==> config.mk <==
export PLATFORM = ihp-sg13g2
export DESIGN_NAME = cc_scan_counter
export DESIGN_NICKNAME = d
export VERILOG_FILES = /design/src/rtl/cc_scan_counter_pkg.sv /design/src/rtl/cc_scan_counter_prescaler.sv /design/src/rtl/cc_scan_counter.sv
export SDC_FILE = /design/constraint.sdc
export NUM_CORES = 1
export LEC_CHECK = 0
export BUFFER_PORTS_ARGS = -buffer_cell sg13g2_buf_1
export CORE_MARGIN = 22
export CORE_UTILIZATION = 59
export CTS_CLUSTER_DIAMETER = 30
export DETAILED_ROUTE_END_ITERATION = 10
export PLACE_DENSITY = 0.82
export SLEW_MARGIN = 30
export SYNTH_ARGS = -nofsm -noshare
export SYNTH_HDL_FRONTEND = slang
export SYNTH_SLANG_ARGS = --single-unit
==> constraint.sdc <==
create_clock -name CC_SCAN_COUNTER_CLOCK_50 -period 1.6 [get_ports CC_SCAN_COUNTER_CLOCK_50]
set_input_delay 0.08 -clock CC_SCAN_COUNTER_CLOCK_50 [delete_from_list [all_inputs] [get_ports CC_SCAN_COUNTER_CLOCK_50]]
set_output_delay 0.08 -clock CC_SCAN_COUNTER_CLOCK_50 [all_outputs]
set_load 0.02 [all_outputs]
==> src/rtl/cc_scan_counter_pkg.sv <==
// Shared definitions for the display scan counter: FSM encodings, blank select code, index width.
// Latency: n/a (package only).
// Backpressure: n/a. GUARD state exists only when CC_SCAN_COUNTER_GHOST_BLANK_EN is defined.
package cc_scan_counter_pkg;

    // Up to four digits are scanned, so a 2-bit index covers every slot.
    localparam int         SCAN_IDX_W     = 2;
    // Selection code that tells the downstream decoder to blank all digits.
    localparam logic [2:0] SCAN_SEL_BLANK = 3'b111;

`ifdef CC_SCAN_COUNTER_GHOST_BLANK_EN
    typedef enum logic [1:0] {
        ST_IDLE  = 2'd0,
        ST_SCAN  = 2'd1,
        ST_GUARD = 2'd2
    } scan_state_t;
`else
    typedef enum logic [1:0] {
        ST_IDLE  = 2'd0,
        ST_SCAN  = 2'd1
    } scan_state_t;
`endif

    // Next digit index with wrap from the last scanned digit back to 0.
    function automatic logic [SCAN_IDX_W-1:0] scan_next_index(
        input logic [SCAN_IDX_W-1:0] idx,
        input logic [SCAN_IDX_W-1:0] last
    );
        return (idx == last) ? '0 : idx + 1'b1;
    endfunction

endpackage

==> src/rtl/cc_scan_counter_prescaler.sv <==
// Digit-slot prescaler: counts 0..PRESCALER_MAX-1 while enabled, tick on the terminal count.
// Latency: tick is asserted during the cycle the count register holds PRESCALER_MAX-1.
// Backpressure: none; clear has priority over counting and holds the count at 0.
module cc_scan_prescaler #(
    parameter int PRESCALER_MAX = 50000
) (
    input  logic i_clk,
    input  logic i_rst,
    input  logic i_clear,
    input  logic i_en,
    output logic o_tick
);

    localparam int CNT_W = (PRESCALER_MAX > 2) ? $clog2(PRESCALER_MAX) : 1;
    localparam logic [CNT_W-1:0] CNT_LAST = CNT_W'(PRESCALER_MAX - 1);

    logic [CNT_W-1:0] r_count;
    logic             w_last;

    assign w_last = (r_count == CNT_LAST);
    assign o_tick = i_en && w_last;

    // Free-running slot counter, wrapping to 0 after the terminal count.
    always_ff @(posedge i_clk) begin
        if (i_rst || i_clear) begin
            r_count <= '0;
        end else if (i_en) begin
            r_count <= w_last ? '0 : r_count + 1'b1;
        end
    end

endmodule

==> src/rtl/cc_scan_counter.sv <==
// Multiplexed display scanner: steps a digit index, drives select/value, double-buffers digit data.
// Latency: outputs registered; a digit changes one cycle after its prescaler tick.
// Backpressure: none; Enable_In low blanks next cycle. Optional macro CC_SCAN_COUNTER_GHOST_BLANK_EN.
module cc_scan_counter
    import cc_scan_counter_pkg::*;
#(
    parameter int DATAWIDTH_SCAN_SELECTION = 3,
    parameter int DATAWIDTH_SCAN_DIGIT     = 4,
    parameter int SCAN_NUM_DIGITS          = 4,
    parameter int SCAN_PRESCALER_MAX       = 50000
) (
    input  logic                                            CC_SCAN_COUNTER_CLOCK_50,
    input  logic                                            CC_SCAN_COUNTER_RESET_InHigh,
    input  logic                                            CC_SCAN_COUNTER_Enable_In,
    input  logic                                            CC_SCAN_COUNTER_Load_In,
    input  logic [SCAN_NUM_DIGITS*DATAWIDTH_SCAN_DIGIT-1:0] CC_SCAN_COUNTER_Data_In,
    output logic [DATAWIDTH_SCAN_SELECTION-1:0]             CC_SCAN_COUNTER_Selection_Out,
    output logic [DATAWIDTH_SCAN_DIGIT-1:0]                 CC_SCAN_COUNTER_Digit_Out,
    output logic                                            CC_SCAN_COUNTER_FrameDone_Out,
    output logic                                            CC_SCAN_COUNTER_Pending_Out
);

    localparam int DATA_W = SCAN_NUM_DIGITS * DATAWIDTH_SCAN_DIGIT;
    localparam logic [SCAN_IDX_W-1:0] IDX_LAST = SCAN_IDX_W'(SCAN_NUM_DIGITS - 1);
    localparam logic [DATAWIDTH_SCAN_SELECTION-1:0] SEL_BLANK =
        DATAWIDTH_SCAN_SELECTION'(SCAN_SEL_BLANK);

    scan_state_t                       r_state;
    logic [SCAN_IDX_W-1:0]             r_index;
    logic [DATA_W-1:0]                 r_active;
    logic [DATA_W-1:0]                 r_pending;
    logic                              r_pending_vld;
    logic [DATAWIDTH_SCAN_SELECTION-1:0] r_sel;
    logic [DATAWIDTH_SCAN_DIGIT-1:0]   r_digit;
    logic                              r_frame_done;

    logic                              w_presc_en;
    logic                              w_tick;
    logic                              w_wrap;
    logic                              w_xfer;
    logic [SCAN_IDX_W-1:0]             w_idx_next;
    logic [SCAN_IDX_W-1:0]             w_show_idx;
    logic [DATA_W-1:0]                 w_frame_data;
    logic [DATA_W-1:0]                 w_show_buf;
    logic [DATAWIDTH_SCAN_DIGIT-1:0]   w_show_digit;

    // Prescaler only runs while actively scanning; IDLE and GUARD keep it at 0.
    assign w_presc_en = (r_state == ST_SCAN) && CC_SCAN_COUNTER_Enable_In;

    cc_scan_prescaler #(
        .PRESCALER_MAX (SCAN_PRESCALER_MAX)
    ) u_prescaler (
        .i_clk   (CC_SCAN_COUNTER_CLOCK_50),
        .i_rst   (CC_SCAN_COUNTER_RESET_InHigh),
        .i_clear (!w_presc_en),
        .i_en    (w_presc_en),
        .o_tick  (w_tick)
    );

    // A frame boundary is either the wrap tick or leaving IDLE; pending data swaps in there.
    assign w_wrap       = w_tick && (r_index == IDX_LAST);
    assign w_xfer       = CC_SCAN_COUNTER_Enable_In && ((r_state == ST_IDLE) || w_wrap);
    assign w_idx_next   = scan_next_index(r_index, IDX_LAST);
    assign w_frame_data = r_pending_vld ? r_pending : r_active;
    // Use the incoming frame data on a boundary so digit 0 already shows it.
    assign w_show_buf   = w_xfer ? w_frame_data : r_active;
    assign w_show_digit = w_show_buf[int'(w_show_idx)*DATAWIDTH_SCAN_DIGIT +: DATAWIDTH_SCAN_DIGIT];

    // Index the display will show after this edge, per current state.
    always_comb begin
        w_show_idx = r_index;
        if (r_state == ST_IDLE) begin
            w_show_idx = '0;
        end else if (r_state == ST_SCAN) begin
            w_show_idx = w_idx_next;
        end
    end

    // Scan FSM with buffer management; every output is a register.
    always_ff @(posedge CC_SCAN_COUNTER_CLOCK_50) begin
        if (CC_SCAN_COUNTER_RESET_InHigh) begin
            r_state       <= ST_IDLE;
            r_index       <= '0;
            r_active      <= '0;
            r_pending     <= '0;
            r_pending_vld <= 1'b0;
            r_sel         <= SEL_BLANK;
            r_digit       <= '0;
            r_frame_done  <= 1'b0;
        end else begin
            r_frame_done <= 1'b0;
            if (CC_SCAN_COUNTER_Load_In) begin
                r_pending <= CC_SCAN_COUNTER_Data_In;
            end
            // A load on the boundary cycle becomes the next pending frame.
            r_pending_vld <= CC_SCAN_COUNTER_Load_In || (r_pending_vld && !w_xfer);
            if (w_xfer && r_pending_vld) begin
                r_active <= r_pending;
            end

            if (!CC_SCAN_COUNTER_Enable_In) begin
                r_state <= ST_IDLE;
                r_index <= '0;
                r_sel   <= SEL_BLANK;
                r_digit <= '0;
            end else begin
                case (r_state)
                    ST_IDLE: begin
                        r_state <= ST_SCAN;
                        r_index <= '0;
                        r_sel   <= DATAWIDTH_SCAN_SELECTION'(w_show_idx);
                        r_digit <= w_show_digit;
                    end
                    ST_SCAN: begin
                        if (w_tick) begin
                            r_index      <= w_idx_next;
                            r_frame_done <= w_wrap;
`ifdef CC_SCAN_COUNTER_GHOST_BLANK_EN
                            r_state <= ST_GUARD;
                            r_sel   <= SEL_BLANK;
                            r_digit <= '0;
`else
                            r_sel   <= DATAWIDTH_SCAN_SELECTION'(w_show_idx);
                            r_digit <= w_show_digit;
`endif
                        end
                    end
`ifdef CC_SCAN_COUNTER_GHOST_BLANK_EN
                    ST_GUARD: begin
                        r_state <= ST_SCAN;
                        r_sel   <= DATAWIDTH_SCAN_SELECTION'(w_show_idx);
                        r_digit <= w_show_digit;
                    end
`endif
                    default: begin
                        r_state <= ST_IDLE;
                    end
                endcase
            end
        end
    end

    assign CC_SCAN_COUNTER_Selection_Out = r_sel;
    assign CC_SCAN_COUNTER_Digit_Out     = r_digit;
    assign CC_SCAN_COUNTER_FrameDone_Out = r_frame_done;
    assign CC_SCAN_COUNTER_Pending_Out   = r_pending_vld;

endmodule

==> ihp-sg13g2_excerpts/config.mk <==
# Excerpt of ihp-sg13g2/config.mk
# The design's config.mk overrides what is set with ?=.
export DONT_USE_CELLS += \
sg13g2_lgcp_1 \
sg13g2_sighold \
sg13g2_slgcp_1 \
sg13g2_dfrbp_2
export IO_PLACER_V ?= Metal2
export IO_PLACER_H ?= Metal3
export MIN_ROUTING_LAYER    ?= Metal2
export MAX_ROUTING_LAYER    ?= Metal5
==> ihp-sg13g2_excerpts/tech.lef <==
# Excerpt of ihp-sg13g2/lef/sg13g2_tech.lef
LAYER Metal1
  TYPE ROUTING ;
  DIRECTION HORIZONTAL ;
  PITCH 0.42 ;
  WIDTH 0.16 ;
END Metal1
LAYER Metal2
  TYPE ROUTING ;
  DIRECTION VERTICAL ;
  PITCH 0.48 ;
  WIDTH 0.20 ;
END Metal2
LAYER Metal3
  TYPE ROUTING ;
  DIRECTION HORIZONTAL ;
  PITCH 0.42 ;
  WIDTH 0.20 ;
END Metal3
LAYER Metal4
  TYPE ROUTING ;
  DIRECTION VERTICAL ;
  PITCH 0.48 ;
  WIDTH 0.20 ;
END Metal4
LAYER Metal5
  TYPE ROUTING ;
  DIRECTION HORIZONTAL ;
  PITCH 0.42 ;
  WIDTH 0.20 ;
END Metal5
# Excerpt of ihp-sg13g2/lef/sg13g2_stdcell.lef
SITE CoreSite
  CLASS CORE ;
  SIZE 0.48 BY 3.78 ;
END CoreSite
==> ihp-sg13g2_excerpts/setRC.tcl <==
# Excerpt of ihp-sg13g2/setRC.tcl
# kohm/um and pF/um, for estimates until the routed wires are extracted.
set_layer_rc -layer Metal2 -resistance 2.53519E-03 -capacitance 1.69121E-04
set_layer_rc -layer Metal3 -resistance 1.54329E-03 -capacitance 1.82832E-04
set_layer_rc -layer Metal4 -resistance 6.31424E-04 -capacitance 1.66454E-04
set_layer_rc -layer Metal5 -resistance 6.84051E-04 -capacitance 8.57431E-05
set_wire_rc -signal -resistance 2.07259E-03 -capacitance 1.73072E-04
set_wire_rc -clock -resistance 2.48603E-03 -capacitance 1.44812E-04
==> ihp-sg13g2_excerpts/cells.lib <==
/* Parts of the Liberty data used for synthesis and timing (excerpt, values as in the source).
   Cells: for some kinds of gate, the type with the most total area after synthesis (run 1). Some
   cells of the worst setup path after layout (run 1) are included. Some of that path's arcs have
   their delay table, in full. Further tables are examples, with their first few index points only.
   Other cells, attributes and tables are omitted. */
/* ihp-sg13g2/lib/sg13g2_stdcell_typ_1p20V_25C.lib */
library (sg13g2_stdcell_typ_1p20V_25C) {
  delay_model : table_lookup;
  capacitive_load_unit (1,pf);
  leakage_power_unit : "1pW";
  time_unit : "1ns";
  voltage_unit : "1V";
  nom_temperature : 25;
  nom_voltage : 1.2;
  operating_conditions (sg13g2_stdcell_typ_1p20V_25C) {
    process : 1;
    temperature : 25;
    voltage : 1.2;
  }
  lu_table_template (TIMING_DELAY_7x7ds1) {
    variable_1 : input_net_transition;
    variable_2 : total_output_net_capacitance;
  }
  power_lut_template (passive_POWER_7x1ds1) {
    variable_1 : input_transition_time;
  }
  cell (sg13g2_a21oi_1) {
    area : 9.072;
    cell_leakage_power : 114.477;
    pin (Y) {
      direction : "output";
      function : "!((A1*A2)+B1)";
      timing () {
        related_pin : "A1";
        timing_sense : negative_unate;
        timing_type : combinational;
        cell_rise (TIMING_DELAY_7x7ds1) {
          index_1 ("0.0186, 0.0966, 0.174, 0.3294, 0.6408, 1.263, 2.5074");
          index_2 ("0.001, 0.0234, 0.039, 0.0648, 0.108, 0.18, 0.3");
          values ( \
            "0.0469102, 0.178703, 0.268736, 0.417645, 0.666346, 1.08112, 1.77306", \
            "0.0726478, 0.211162, 0.301619, 0.450773, 0.700058, 1.11469, 1.80719", \
            "0.0867366, 0.238452, 0.33006, 0.479457, 0.728737, 1.14493, 1.8359", \
            "0.104241, 0.286579, 0.384197, 0.536899, 0.787412, 1.20277, 1.8944", \
            "0.123357, 0.362764, 0.476565, 0.644055, 0.90416, 1.32262, 2.015", \
            "0.142695, 0.469674, 0.613915, 0.814119, 1.10644, 1.5496, 2.25152", \
            "0.167298, 0.610371, 0.806202, 1.06678, 1.42268, 1.93598, 2.69387" \
          );
        }
      }
    }
    pin (A1) {
      direction : "input";
      capacitance : 0.00301392;
    }
    pin (A2) {
      direction : "input";
      capacitance : 0.00304949;
    }
    pin (B1) {
      direction : "input";
      capacitance : 0.00287829;
    }
  }
  cell (sg13g2_dfrbpq_1) {
    area : 48.9888;
    cell_leakage_power : 510.516;
    pin (Q) {
      direction : "output";
      function : "IQ";
      timing () {
        related_pin : "CLK";
        timing_sense : non_unate;
        timing_type : rising_edge;
        cell_fall (TIMING_DELAY_7x7ds1) {
          index_1 ("0.0186, 0.0966, 0.174, 0.3294, 0.6408, 1.263, 2.5074");
          index_2 ("0.001, 0.0234, 0.039, 0.0648, 0.108, 0.18, 0.3");
          values ( \
            "0.154285, 0.209118, 0.243731, 0.300859, 0.396453, 0.555453, 0.820278", \
            "0.191894, 0.246853, 0.281603, 0.338701, 0.434144, 0.593605, 0.857955", \
            "0.217177, 0.272107, 0.306819, 0.363899, 0.459339, 0.618299, 0.883161", \
            "0.253708, 0.308658, 0.343414, 0.400468, 0.495945, 0.654813, 0.919667", \
            "0.304544, 0.359502, 0.394272, 0.451322, 0.546755, 0.705678, 0.97054", \
            "0.373717, 0.428682, 0.463415, 0.520528, 0.615938, 0.774976, 1.03977", \
            "0.460282, 0.51517, 0.549932, 0.607023, 0.702482, 0.861511, 1.12629" \
          );
        }
      }
    }
    pin (CLK) {
      direction : "input";
      capacitance : 0.00276968;
      internal_power () {
        rise_power (passive_POWER_7x1ds1) {
          index_1 ("0.0186, 0.0966, 0.174");
          values ( \
            "0.0110468, 0.0106605, 0.0106869" \
          );
        }
      }
    }
    pin (D) {
      direction : "input";
      capacitance : 0.00141962;
    }
    pin (RESET_B) {
      direction : "input";
      capacitance : 0.00508666;
    }
    ff (IQ,IQN) {
      clear : "RESET_B'";
      clocked_on : "CLK";
      next_state : "D";
    }
  }
  cell (sg13g2_nand2_1) {
    area : 7.2576;
    cell_leakage_power : 81.2456;
    pin (Y) {
      direction : "output";
      function : "!(A*B)";
    }
    pin (A) {
      direction : "input";
      capacitance : 0.00288593;
    }
    pin (B) {
      direction : "input";
      capacitance : 0.00297812;
    }
  }
  cell (sg13g2_nand2b_1) {
    area : 9.072;
    pin (Y) {
      direction : "output";
      function : "!(!A_N*B)";
      timing () {
        related_pin : "B";
        timing_sense : negative_unate;
        timing_type : combinational;
        cell_fall (TIMING_DELAY_7x7ds1) {
          index_1 ("0.0186, 0.0966, 0.174, 0.3294, 0.6408, 1.263, 2.5074");
          index_2 ("0.001, 0.0234, 0.039, 0.0648, 0.108, 0.18, 0.3");
          values ( \
            "0.0378554, 0.132506, 0.196462, 0.302053, 0.478916, 0.773413, 1.26427", \
            "0.0611691, 0.167966, 0.232847, 0.338875, 0.515902, 0.81089, 1.30158", \
            "0.0754259, 0.198831, 0.266945, 0.37446, 0.551809, 0.846785, 1.33795", \
            "0.0940075, 0.24977, 0.326231, 0.441276, 0.622631, 0.918241, 1.40941", \
            "0.118875, 0.329258, 0.423382, 0.556032, 0.754215, 1.0608, 1.55492", \
            "0.15409, 0.447406, 0.570418, 0.737968, 0.97323, 1.31611, 1.83709", \
            "0.205912, 0.609021, 0.783527, 1.00924, 1.31097, 1.72908, 2.32408" \
          );
        }
      }
    }
    pin (A_N) {
      direction : "input";
      capacitance : 0.00224218;
    }
    pin (B) {
      direction : "input";
      capacitance : 0.00302537;
    }
  }
  cell (sg13g2_o21ai_1) {
    area : 9.072;
    cell_leakage_power : 126.64;
    pin (Y) {
      direction : "output";
      function : "!((A1+A2)*B1)";
    }
    pin (A1) {
      direction : "input";
      capacitance : 0.00337155;
    }
    pin (A2) {
      direction : "input";
      capacitance : 0.0033406;
    }
    pin (B1) {
      direction : "input";
      capacitance : 0.00320963;
    }
  }
}
; ---- Cells and area after synthesis (run 1), for the excerpt's cell types
[synth_cells_by_type]
columns = cell_type, n, area_um2
row1 = dfrbpq_1, 60, 2939.3
row2 = nand2_1, 70, 508.0
row3 = a21oi_1, 37, 335.7
row4 = o21ai_1, 18, 163.3
row5 = nand2b_1, 4, 36.3
row6 = types not in the excerpt (25), 138, 1462.3
row7 = all cells, 327, 5444.9

; ---- Cell delays on the worst setup path of the routed design (run 1)
; With extracted wires. A load is pins plus wire; the timer also models wire resistance, so a delay can differ from the table's value at that load.
[layout_launch]
path_type = reg2reg
launch_clock_arrival_ns = 0.3238
[layout_arcs]
columns = cell_type, pins, edge_in_out, wire_delay_in_ns, in_slew_ns, fanout, load_pF, cell_delay_ns
row1 = dfrbpq_1, CLK -> Q, rise -> fall, 0.0000, 0.0291, 4, 0.0208, 0.2078
row2 = nor4_1, A -> Y, fall -> rise, 0.0000, 0.0715, 3, 0.0183, 0.3391
row3 = nand3_1, C -> Y, rise -> fall, 0.0005, 0.3515, 5, 0.0274, 0.3263
row4 = buf_1, A -> X, fall -> fall, 0.0003, 0.2640, 7, 0.0348, 0.2067
row5 = nand2_1, B -> Y, fall -> rise, 0.0007, 0.1151, 3, 0.0129, 0.1013
row6 = nand2b_1, B -> Y, rise -> fall, 0.0000, 0.0790, 2, 0.0103, 0.0992
row7 = a21oi_1, A1 -> Y, fall -> rise, 0.0000, 0.0755, 1, 0.0020, 0.0720
[layout_path_end]
arrival_ns = 1.6777
required_time_ns = 1.8012
path_slack_ns = 0.1236

==> impl_results.md, run 1 <==
* Setup skew after layout at ~0.0032 ns
* Worst-path cell chain: nor4_1 > nand3_1 > buf_1 > nand2_1 > nand2b_1 > a21oi_1
* Worst-path clk slew at 0.03 ns
* Die X-Extent at 140.1 um
* Layout net count at ~480
* Die height at between 100 and 150 um
* Total I/O pin count at 29
* Starting DRT DRC Count at about 130
* Outcome: finished, violations left
* Largest net degree at the start of global routing at 17
* Largest incremental delay on the critical path at between 0.3 and 0.4 ns
* Number of standard cells after synthesis at around 330
* Initial cell density of the core at 0.6032
* Register area at 2939 um^2
* Post-synthesis area per instance at about 17 um^2
* Critical Path Start Type: flop
* Via/cell ratio at 5.346
* Routed length on Metal4 at approximately 300 um
* Iteration count of the initial detailed-routing pass at 4
* Worst-case reg-to-reg path depth at 6
* Max-slew violation total from the final report at 0
* Number of rows in the core area at 25
* Crit path DAT at about 1.7 ns
* Number of DRC violations after detailed routing at 0
* Power density relative to cell area at 497.2 nW/um^2
* Critical register-to-register path startpoint: u_prescaler.r_count[11]
* Maximum frequency from static timing analysis at between 0.6 and 0.7 GHz
* MaxCap Viol Count at 0
* Placeable Area at between 9000 and 10000 um^2
* Vias in the first global route at approximately 2500
* Number of distinct library cells after synthesis at 30
* Flops & latches, synth at 60
* Fraction of layout instances using a drive strength above 1 at 0.1015
* TritonCTS clock tree: built
* Final period utilization at 0.9228
* Total Routed Length at ~9000 um
* Critical Setup Path Class: reg -> reg
* Tap Cells at 0
* Worst Hold Depth at 3
* Slack of the worst reg-to-reg path at between 0.1 and 0.15 ns
* Root buffer cell: sg13g2_buf_4
* Type of element capturing the critical path: flop
* Final TNS setup at 0 ns
* Worst-Skew Late Latency at ~0.33 ns
* Fill cell total of the finished layout at just over 400
* Layout overhead on the synthesized area at 25.99%
* Clk sink count at 60
* Count of final hold-check violations at 0
* Type of the most critical hold path: in -> reg
* Count of port buffers added during placement at 28
* Critical register-to-register path endpoint: r_index[1]
* Detail Route Metal3 WL at about 3500 um
* Largest fanout of any net on the critical path at 7
* Netlist area before placement at ~5400 um^2
* Inst Count DP at around 420
* Antenna violations before repair at 0
* Maximum level of the CTS H-tree at 4
* Max-fanout violation count at 1
* Hold wc startpoint: CC_SCAN_COUNTER_Enable_In
* Total routing usage reported by global routing at 0.06966
* Overflow left after global routing at 0
* RSZ-0062 raised after global routing: no
* Global-route wire length before repair at ~15000 um
* Final setup fails at 0
* Sequential cell area fraction in the yosys report at 0.5398
* Worst Hold Endpoint: r_index[1]
* VDD IR max at around 7.6 mV
* Area occupied by multi-input gates at 2250 um^2
* HPWL after detailed placement at between 6000 and 7000 um
* Number of CTS-inserted buffers at 17
* Post-Layout Cell Count at 463
* Reported leakage power at 172.4 nW
* Violations in the final reports: max-fanout violations
* Required arrival time at the worst endpoint at 1.80 ns
* Average wire per cell in the routed design at between 15 and 20 um
* Deepest clock path buffer count at 2
* Routability Congestion at 0.4992
* Via Count at around 2500
* Worst-Margin Slew at 0.3515 ns
* Final period demand of the worst path at 1.476 ns
* Post-CTS resize count at 0
* Detail Route Antenna Nets at 0
* Slowest cell on the critical path: sg13g2_nor4_1
* Worst rel slew slack at 0.8598
* DRT Metal2 WL at roughly 5400 um
* N_diodes at 0
* Die Footprint at ~20000 um^2
* Total of warnings raised by yosys at 1
## metal layers
metal / vias to the layer above / part of all wire / GRT usage
Metal5: - / 0 / 0
Metal4: 0 / 0.034 / 0
Metal3: 52 / 0.38 / 0.09526
Metal2: 1075 / 0.59 / 0.1964
Metal1: 1348 / - / -
## layout make-up
| type | count | share of cell area |
|---|---|---|
| clock buffer | 17 | 0.05713 |
| clock inverter | 4 | 0.003174 |
| inverter | 12 | 0.009521 |
| multi-input combinational | 235 | 0.3280 |
| sequential | 60 | 0.4285 |
| tie | 60 | 0.06348 |
| timing repair buffer | 75 | 0.1103 |
## cells in the final DEF (no fill, tap or decap), drive strengths merged
cell / n
nor2: 20
nor4: 2
o21ai: 18
buf: 69
mux2: 2
and4: 2
nor3: 4
nand4: 6
a21o: 5
nand3: 6
nor2b: 5
tiehi: 60
inv: 16
dlygate4sd3: 23
nand2b: 4
and2: 8
xnor2: 7
and3: 5
a21oi: 47
dfrbpq: 60
xor2: 8
nand2: 82
a22oi: 4
## sequential cells by signal (all words and copies together) (netlist names)
signal,count
r_active,16
CC_SCAN_COUNTER_Pending_Out,1
r_state,1
u_prescaler.r_count,16
CC_SCAN_COUNTER_Digit_Out,4
CC_SCAN_COUNTER_Selection_Out,3
CC_SCAN_COUNTER_FrameDone_Out,1
r_pending,16
r_index,2
## worst max-delay path by stage
stage                            start                       to  slack, ns  cells past startpoint
3_5_place_dp   u_prescaler.r_count[11]              r_active[9]       0.05                      6
2_1_floorplan   u_prescaler.r_count[0]  u_prescaler.r_count[15]       0.41                      6
5_1_grt        u_prescaler.r_count[14]               r_index[1]      0.002                      7
6_report       u_prescaler.r_count[11]               r_index[1]       0.12                      6
3_3_place_gp   u_prescaler.r_count[11]             r_active[13]       0.19                      6
4_1_cts        u_prescaler.r_count[11]              r_active[9]       0.04                      6
## critical path, delay by kind of cell, from the launching register on
family / cells / cell delay, ns
and+or+nand+nor: 4 / 0.87
buffers and inverters: 1 / 0.21
DFF: 1 / 0.21
AOI/OAI and AO/OA: 1 / 0.07
## logic make-up after synthesis
family	synth area share
AND/OR/NAND/NOR	0.2286
AO/OA/AOI/OAI	0.1379
flip-flops	0.5398
buffers and inverters	0.04565
XOR/XNOR	0.03999
multiplexers	0.006665
other	0.001333
## Yosys cell counts, drive strengths merged
library cell	number	area share
a22oi	4	0.0080
buf	19	0.034
nor2	20	0.027
a21oi	47	0.088
mux2	2	0.0067
nor3	4	0.011
and3	5	0.012
nand4	6	0.012
dfrbpq	60	0.54
a21o	5	0.012
and4	2	0.0053
tiehi	1	0.0013
nor2b	5	0.0083
nand2b	4	0.0067
xnor2	7	0.019
and2	8	0.013
xor2	8	0.021
o21ai	18	0.030
nand3	6	0.010
nand2	82	0.12
inv	12	0.012
nor4	2	0.0060
## report_power, final
group | switching (W) | internal (W)
sequential | 0.0000163 | 0.00207
combinational | 0.0000900 | 0.0000664
clock | 0.000414 | 0.000758
## what timing repair did
action / CTS / global route
hold buffers: 23 / 0
setup endpoints to repair: 0 / 13
setup buffers: 0 / 1
endpoints found under the hold margin: 16 / 0
## through the flow
stage | area (um^2) | setup WS [ns] | utilization | hold slack (ns) | power, W
2_1_floorplan | 5873 | 0.4088 | - | 0.1850 | 0.002182
3_3_place_gp | 6062 | 0.1864 | 0.6716 | 0.2458 | 0.002215
3_5_place_dp | 6062 | 0.04649 | 0.6716 | 0.2551 | 0.002219
4_1_cts | 6851 | 0.03636 | 0.7590 | 0.03701 | 0.003434
5_1_grt | 6860 | 0.002311 | 0.7600 | 0.04420 | 0.003521
6_report | 6860 | 0.1236 | 0.7600 | 0.05146 | 0.003411
Power figures use the tool's default switching activity.
==> inputs of run 2 (changes only) <==
--- a/config.mk
+++ b/config.mk
@@ -7,10 +7,10 @@
 export LEC_CHECK = 0
 export BUFFER_PORTS_ARGS = -buffer_cell sg13g2_buf_1
 export CORE_MARGIN = 22
-export CORE_UTILIZATION = 59
+export CORE_UTILIZATION = 50
 export CTS_CLUSTER_DIAMETER = 30
 export DETAILED_ROUTE_END_ITERATION = 10
-export PLACE_DENSITY = 0.82
+export PLACE_DENSITY = 0.71
 export SLEW_MARGIN = 30
 export SYNTH_ARGS = -nofsm -noshare
 export SYNTH_HDL_FRONTEND = slang
==> impl_results.md, run 2 (same netlist as run 1, synthesis figures left out) <==
* DRT Metal2 WL at 4970 um (was 5354 um)
* Power density relative to cell area at 495.4 nW/um^2 (was 497.2 nW/um^2)
* Critical register-to-register path startpoint: u_prescaler.r_count[10] (was u_prescaler.r_count[11])
* Antenna violations before repair at 0 (unchanged)
* Type of the most critical hold path: in -> reg (unchanged)
* Total I/O pin count at 29 (unchanged)
* Most common cell after layout, fill and taps aside: sg13g2_nand2_1 (unchanged)
* Detail Route Antenna Nets at 0 (unchanged)
* Final TNS setup at 0 ns (unchanged)
* Detail Route Metal3 WL at 3669 um (was 3488 um)
* Largest fanout of any net on the critical path at 6 (was 7)
* Fraction of layout instances using a drive strength above 1 at 0.09636 (was 0.1015)
* Worst Hold Endpoint: CC_SCAN_COUNTER_Pending_Out (was r_index[1])
* Worst-case reg-to-reg path depth at 7 (was 6)
* Number of post-CTS setup repair buffers at 0 (unchanged)
* Final setup fails at 0 (unchanged)
* Vias in the first global route at 2502 (was 2460)
* Tap Cells at 0 (unchanged)
* Maximum frequency from static timing analysis at 0.6864 GHz (was 0.6773 GHz)
* Total Routed Length at 8791 um (was 9151 um)
* Worst-Skew Late Latency at 0.33 ns (about the same)
* N_diodes at 0 (unchanged)
* Iteration count of the initial detailed-routing pass at 4 (unchanged)
* Die Footprint at 22010 um^2 (was 19620 um^2)
* Worst rel slew slack at 0.8795 (was 0.8598)
* TritonCTS clock tree: built (unchanged)
* VDD IR max at 4.864 mV (was 7.582 mV)
* Count of final hold-check violations at 0 (unchanged)
* Violations in the final reports: max-fanout violations (unchanged)
* Average wire per cell in the routed design at 18.82 um (was 19.76 um)
* Number of DRC violations after detailed routing at 0 (unchanged)
* Setup skew after layout at 0.004390 ns (was 0.003229 ns)
* Outcome: finished, violations left (unchanged)
* Number of rows in the core area at 27 (was 25)
* Layout overhead on the synthesized area at 26.46% (was 25.99%)
* Worst-path clk slew at 0.03 ns (about the same)
* Deepest clock path buffer count at 2 (unchanged)
* HPWL after detailed placement at 6676 um (was 6816 um)
* Sum of internal, switching and leakage power at 0.003411 W (about the same)
* Starting DRT DRC Count at 92 (was 131)
* Largest net degree at the start of global routing at 17 (unchanged)
* Critical Setup Path Class: reg -> reg (unchanged)
* Total routing usage reported by global routing at 0.05926 (was 0.06966)
* Routed length on Metal4 at 152 um (was 308 um)
* Root buffer cell: sg13g2_buf_4 (unchanged)
* Number of CTS-inserted buffers at 17 (unchanged)
* Placeable Area at 10630 um^2 (was 9027 um^2)
* Global-route wire length before repair at 14540 um (was 15050 um)
* Reported leakage power at 268.8 nW (was 172.4 nW)
* Maximum level of the CTS H-tree at 4 (unchanged)
* Count of port buffers added during placement at 28 (unchanged)
* Post-CTS resize count at 0 (unchanged)
* Die X-Extent at 148.4 um (was 140.1 um)
* Worst Hold Depth at 3 (unchanged)
* Crit path DAT at 1.66 ns (was 1.68 ns)
* Layout net count at 485 (was 481)
* Via Count at 2371 (was 2475)
* Type of element capturing the critical path: flop (unchanged)
* Worst-Margin Slew at 0.3021 ns (was 0.3515 ns)
* Final period demand of the worst path at 1.457 ns (was 1.476 ns)
* Required arrival time at the worst endpoint at 1.80 ns (about the same)
* Critical register-to-register path endpoint: r_active[8] (was r_index[1])
* Crit. Startpoint: u_prescaler.r_count[10] (was u_prescaler.r_count[11])
* Hold wc startpoint: CC_SCAN_COUNTER_Load_In (was CC_SCAN_COUNTER_Enable_In)
* Clk sink count at 60 (unchanged)
* Largest regs: r_active (16), r_pending (16), u_prescaler.r_count (16) (unchanged)
* RSZ-0062 raised after global routing: no (unchanged)
* Critical Path Start Type: flop (unchanged)
* Initial cell density of the core at 0.5122 (was 0.6032)
* Max-slew violation total from the final report at 0 (unchanged)
* Max-fanout violation count at 1 (unchanged)
* MaxCap Viol Count at 0 (unchanged)
* Commonest cells after routing, fill and taps aside: 70 x sg13g2_nand2_1, 60 x sg13g2_dfrbpq_1, 60 x sg13g2_tiehi, 56 x sg13g2_buf_1, 37 x sg13g2_a21oi_1 (was 70 x sg13g2_nand2_1, 60 x sg13g2_dfrbpq_1, 60 x sg13g2_tiehi, 50 x sg13g2_buf_1, 37 x sg13g2_a21oi_1)
* Overflow left after global routing at 0 (unchanged)
* Routability Congestion at 0.4914 (was 0.4992)
* Final period utilization at 0.9106 (was 0.9228)
* Die height at 148.4 um (was 140.1 um)
* Via/cell ratio at 5.077 (was 5.346)
* Slack of the worst reg-to-reg path at 0.14 ns (was 0.12 ns)
[run 2: cell types whose count changed in the layout (fill, tap and decap cells not counted), sizes merged]
cell / before / now
buf: 69 / 73
[run 2: per-stage QoR]
step	hold WS [ns]	setup WS [ns]	cell area [um^2]	utilization	std cells
finish	0.09723	0.1431	6886	0.6477	467
global route	0.1114	0.009163	6886	0.6477	467
CTS	0.08434	0.1523	6886	0.6477	467
detailed placement	0.2562	0.1561	6096	0.5735	423
global placement	0.2482	0.2029	6096	0.5735	423
floorplan	0.1850	0.4088	5873	-	386
[run 2: power breakdown]
| part | switching [W] | internal (W) |
|---|---|---|
| Clock | 0.000415 | 0.000759 |
| Sequential | 0.0000161 | 0.00207 |
| Combinational | 0.0000881 | 0.0000672 |
[run 2: metal layers]
metal | track usage | vias up | share of wire
Metal1 | - | 1350 | -
Metal2 | 0.1509 | 990 | 0.57
Metal3 | 0.09315 | 31 | 0.42
Metal4 | 0 | 0 | 0.017
Metal5 | 0 | - | 0
[run 2: what timing repair did]
action / CTS / global route
setup endpoints to repair: 0 / 1
endpoints found under the hold margin: 16 / 0
hold buffers: 23 / 0
[run 2: area by class of cell]
class	count	area, um^2
multi-input combinational	235	2250
clock inverter	4	21.77
timing repair buffer	79	782.0
inverter	12	65.32
tie	60	435.5
fill	544	3745
sequential	60	2939
clock buffer	17	391.9
[run 2: critical path: stages, from the launching register on]
cell	delay (ns)
sg13g2_dfrbpq_1	0.21
sg13g2_nand2b_1	0.12
sg13g2_nor4_2	0.19
sg13g2_nand4_1	0.32
sg13g2_nand2_2	0.15
sg13g2_buf_1	0.18
sg13g2_nand2_2	0.09
sg13g2_a21oi_2	0.07
[run 2: worst max-delay path by stage]
stage | end | slack [ns] | cells after the start
after global placement | CC_SCAN_COUNTER_Digit_Out[1] | 0.20 | 7
after CTS | r_active[8] | 0.15 | 7
after detailed placement | r_active[8] | 0.16 | 7
after global routing | r_active[8] | 0.009 | 7
after floorplan | u_prescaler.r_count[15] | 0.41 | 6
final | r_active[8] | 0.14 | 7
==> inputs of run 3 (changes only) <==
--- a/config.mk
+++ b/config.mk
@@ -11,6 +11,7 @@
 export CTS_CLUSTER_DIAMETER = 30
 export DETAILED_ROUTE_END_ITERATION = 10
 export PLACE_DENSITY = 0.71
+export REMOVE_ABC_BUFFERS = 1
 export SLEW_MARGIN = 30
 export SYNTH_ARGS = -nofsm -noshare
 export SYNTH_HDL_FRONTEND = slang
==> impl_results.md, run 3 (same netlist as run 1, synthesis figures left out) <==
* Critical Path Start Type: flop (unchanged)
* Die X-Extent at 148.4 um (unchanged)
* Number of post-CTS setup repair buffers at 0 (unchanged)
* Largest regs: r_active (16), r_pending (16), u_prescaler.r_count (16) (unchanged)
* Initial cell density of the core at 0.5122 (unchanged)
* Routability Congestion at 0.4797 (was 0.4914)
* Metal4 Resource Use GR at 0.0004258 (was 0)
* Total I/O pin count at 29 (unchanged)
* Final setup fails at 0 (unchanged)
* Maximum frequency from static timing analysis at 0.6912 GHz (was 0.6864 GHz)
* Fraction of layout instances using a drive strength above 1 at 0.1022 (was 0.09636)
* Largest net degree at the start of global routing at 17 (unchanged)
* Clk sink count at 60 (unchanged)
* Average wire per cell in the routed design at 19.92 um (was 18.82 um)
* Most common cell after layout, fill and taps aside: sg13g2_nand2_1 (unchanged)
* Crit path DAT at 1.65 ns (was 1.66 ns)
* Reported leakage power at 275.1 nW (was 268.8 nW)
* Via/cell ratio at 5.137 (was 5.077)
* Number of DRC violations after detailed routing at 0 (unchanged)
* Max-fanout violation count at 1 (unchanged)
* Gr busiest metal: Metal2 (unchanged)
* Final TNS setup at 0 ns (unchanged)
* Metal3 Resource Use GR at 0.09734 (was 0.09315)
* Type of the most critical hold path: in -> reg (unchanged)
* MaxCap Viol Count at 0 (unchanged)
* Die height at 148.4 um (unchanged)
* Setup skew after layout at 0.005442 ns (was 0.004390 ns)
* Maximum level of the CTS H-tree at 4 (unchanged)
* HPWL after detailed placement at 6986 um (was 6676 um)
* Final period utilization at 0.9042 (was 0.9106)
* Final instance area at 6808 um^2 (was 6886 um^2)
* Final period demand of the worst path at 1.447 ns (was 1.457 ns)
* Worst-Margin Slew at 0.2805 ns (was 0.3021 ns)
* Largest fanout of any net on the critical path at 8 (was 6)
* Depth of the critical timing path with buffers and inverters included at 8 (was 7)
* Worst Hold Depth at 4 (was 3)
* GRT Metal2 Usage at 0.1544 (was 0.1509)
* Number of rows in the core area at 27 (unchanged)
* Vias in the first global route at 2549 (was 2502)
* Violations in the final reports: max-fanout violations (unchanged)
* Commonest cells after routing, fill and taps aside: 70 x sg13g2_nand2_1, 60 x sg13g2_dfrbpq_1, 60 x sg13g2_tiehi, 51 x sg13g2_buf_1, 37 x sg13g2_a21oi_1 (was 70 x sg13g2_nand2_1, 60 x sg13g2_dfrbpq_1, 60 x sg13g2_tiehi, 56 x sg13g2_buf_1, 37 x sg13g2_a21oi_1)
* Via Count at 2363 (was 2371)
* Antenna violations before repair at 0 (unchanged)
* Worst-path cell chain: nand4_1 > nor3_2 > nand4_1 > buf_1 > nand2_2 > buf_1 > nand2_1 > a21oi_1 (was nand2b_1 > nor4_2 > nand4_1 > nand2_2 > buf_1 > nand2_2 > a21oi_2)
* TritonCTS clock tree: built (unchanged)
* Number of CTS-inserted buffers at 17 (unchanged)
* Count of final hold-check violations at 0 (unchanged)
* Starting DRT DRC Count at 111 (was 92)
* Largest incremental delay on the critical path at 0.22 ns (was 0.32 ns)
* Root buffer cell: sg13g2_buf_4 (unchanged)
* Required arrival time at the worst endpoint at 1.80 ns (about the same)
* RSZ-0062 raised after global routing: no (unchanged)
* Placed inst area at 6084 um^2 (was 6096 um^2)
* Slowest cell on the critical path: sg13g2_dfrbpq_1 (was sg13g2_nand4_1)
* N_diodes at 0 (unchanged)
* Global-route wire length before repair at 15030 um (was 14540 um)
* Worst path buffer plus inverter count at 2 (was 1)
* Layout net count at 478 (was 485)
* Overflow left after global routing at 0 (unchanged)
* Tap Cells at 0 (unchanged)
* Power density relative to cell area at 500.9 nW/um^2 (was 495.4 nW/um^2)
* Max-slew violation total from the final report at 0 (unchanged)
* Worst-case reg-to-reg path depth at 8 (was 7)
* Layout overhead on the synthesized area at 25.03% (was 26.46%)
* Count of port buffers added during placement at 28 (unchanged)
* Detail Route Antenna Nets at 0 (unchanged)
* Worst-Skew Late Latency at 0.33 ns (about the same)
* Worst rel slew slack at 0.8881 (was 0.8795)
* Critical Setup Path Class: reg -> reg (unchanged)
* VDD IR max at 4.537 mV (was 4.864 mV)
* Iteration count of the initial detailed-routing pass at 4 (unchanged)
* Worst-path clk slew at 0.03 ns (about the same)
* Placeable Area at 10630 um^2 (unchanged)
* Outcome: finished, violations left (unchanged)
* Deepest clock path buffer count at 2 (unchanged)
* Type of element capturing the critical path: flop (unchanged)
* Total routing usage reported by global routing at 0.06129 (was 0.05926)
* Die Footprint at 22010 um^2 (unchanged)
* Kind of cell with the highest combined delay on the critical path: simple AND/OR/NAND/NOR gates (unchanged)
* Total Routed Length at 9163 um (was 8791 um)
run 3: cell types whose count changed in the layout (fill, tap and decap cells not counted), sizes merged:
cell and change:
dlygate4sd3 -4, buf -3
run 3: where the power goes:
part | switching (W) | internal (W)
sequential | 0.0000161 | 0.00207
combinational | 0.0000890 | 0.0000621
clock | 0.000418 | 0.000759
total | 0.000523 | 0.00289
run 3: worst min-delay path, delay by kind of cell:
kind | cells | cell delay, ns
AO/OA/AOI/OAI | 1 | 0.05
buffers and inverters | 2 | 0.16
AND/OR/NAND/NOR | 1 | 0.04
run 3: final timing paths:
check,slack [ns],to,from
max reg2reg,0.15,r_active[0],u_prescaler.r_count[0]
max,0.15,r_active[0],u_prescaler.r_count[0]
min,0.05,r_pending[3],CC_SCAN_COUNTER_Load_In
min reg2reg,0.29,r_active[1],r_active[1]
run 3: what timing repair did:
item,CTS,global route
hold buffers,19,0
gates resized for setup,0,0
endpoints found under the hold margin,16,0
run 3: metrics by stage:
step | cells | utilization | total power, W | setup WS [ns] | hold WS [ns]
after floorplan | 367 | - | 0.002164 | 0.09234 | 0.1299
final | 460 | 0.6404 | 0.003410 | 0.1532 | 0.04770
after global placement | 420 | 0.5723 | 0.002219 | 0.2080 | 0.2484
after CTS | 460 | 0.6404 | 0.003430 | 0.1614 | 0.04468
after detailed placement | 420 | 0.5723 | 0.002222 | 0.1732 | 0.2524
after global routing | 460 | 0.6404 | 0.003513 | 0.04275 | 0.04811
run 3: layer usage:
layer / vias up / routed length, um
Metal4: 0 / 72
Metal2: 1008 / 5136
Metal5: - / 0
Metal3: 19 / 3954
Metal1: 1336 / -
run 3: layout make-up:
| cell class | count | area [um^2] |
|---|---|---|
| Fill cell | 537 | 3823 |
| Tie cell | 60 | 435.5 |
| Multi-Input combinational cell | 235 | 2250 |
| Sequential cell | 60 | 2939 |
| Timing Repair Buffer | 72 | 704.0 |
| Clock buffer | 17 | 391.9 |
| Inverter | 12 | 65.32 |
| Clock inverter | 4 | 21.77 |
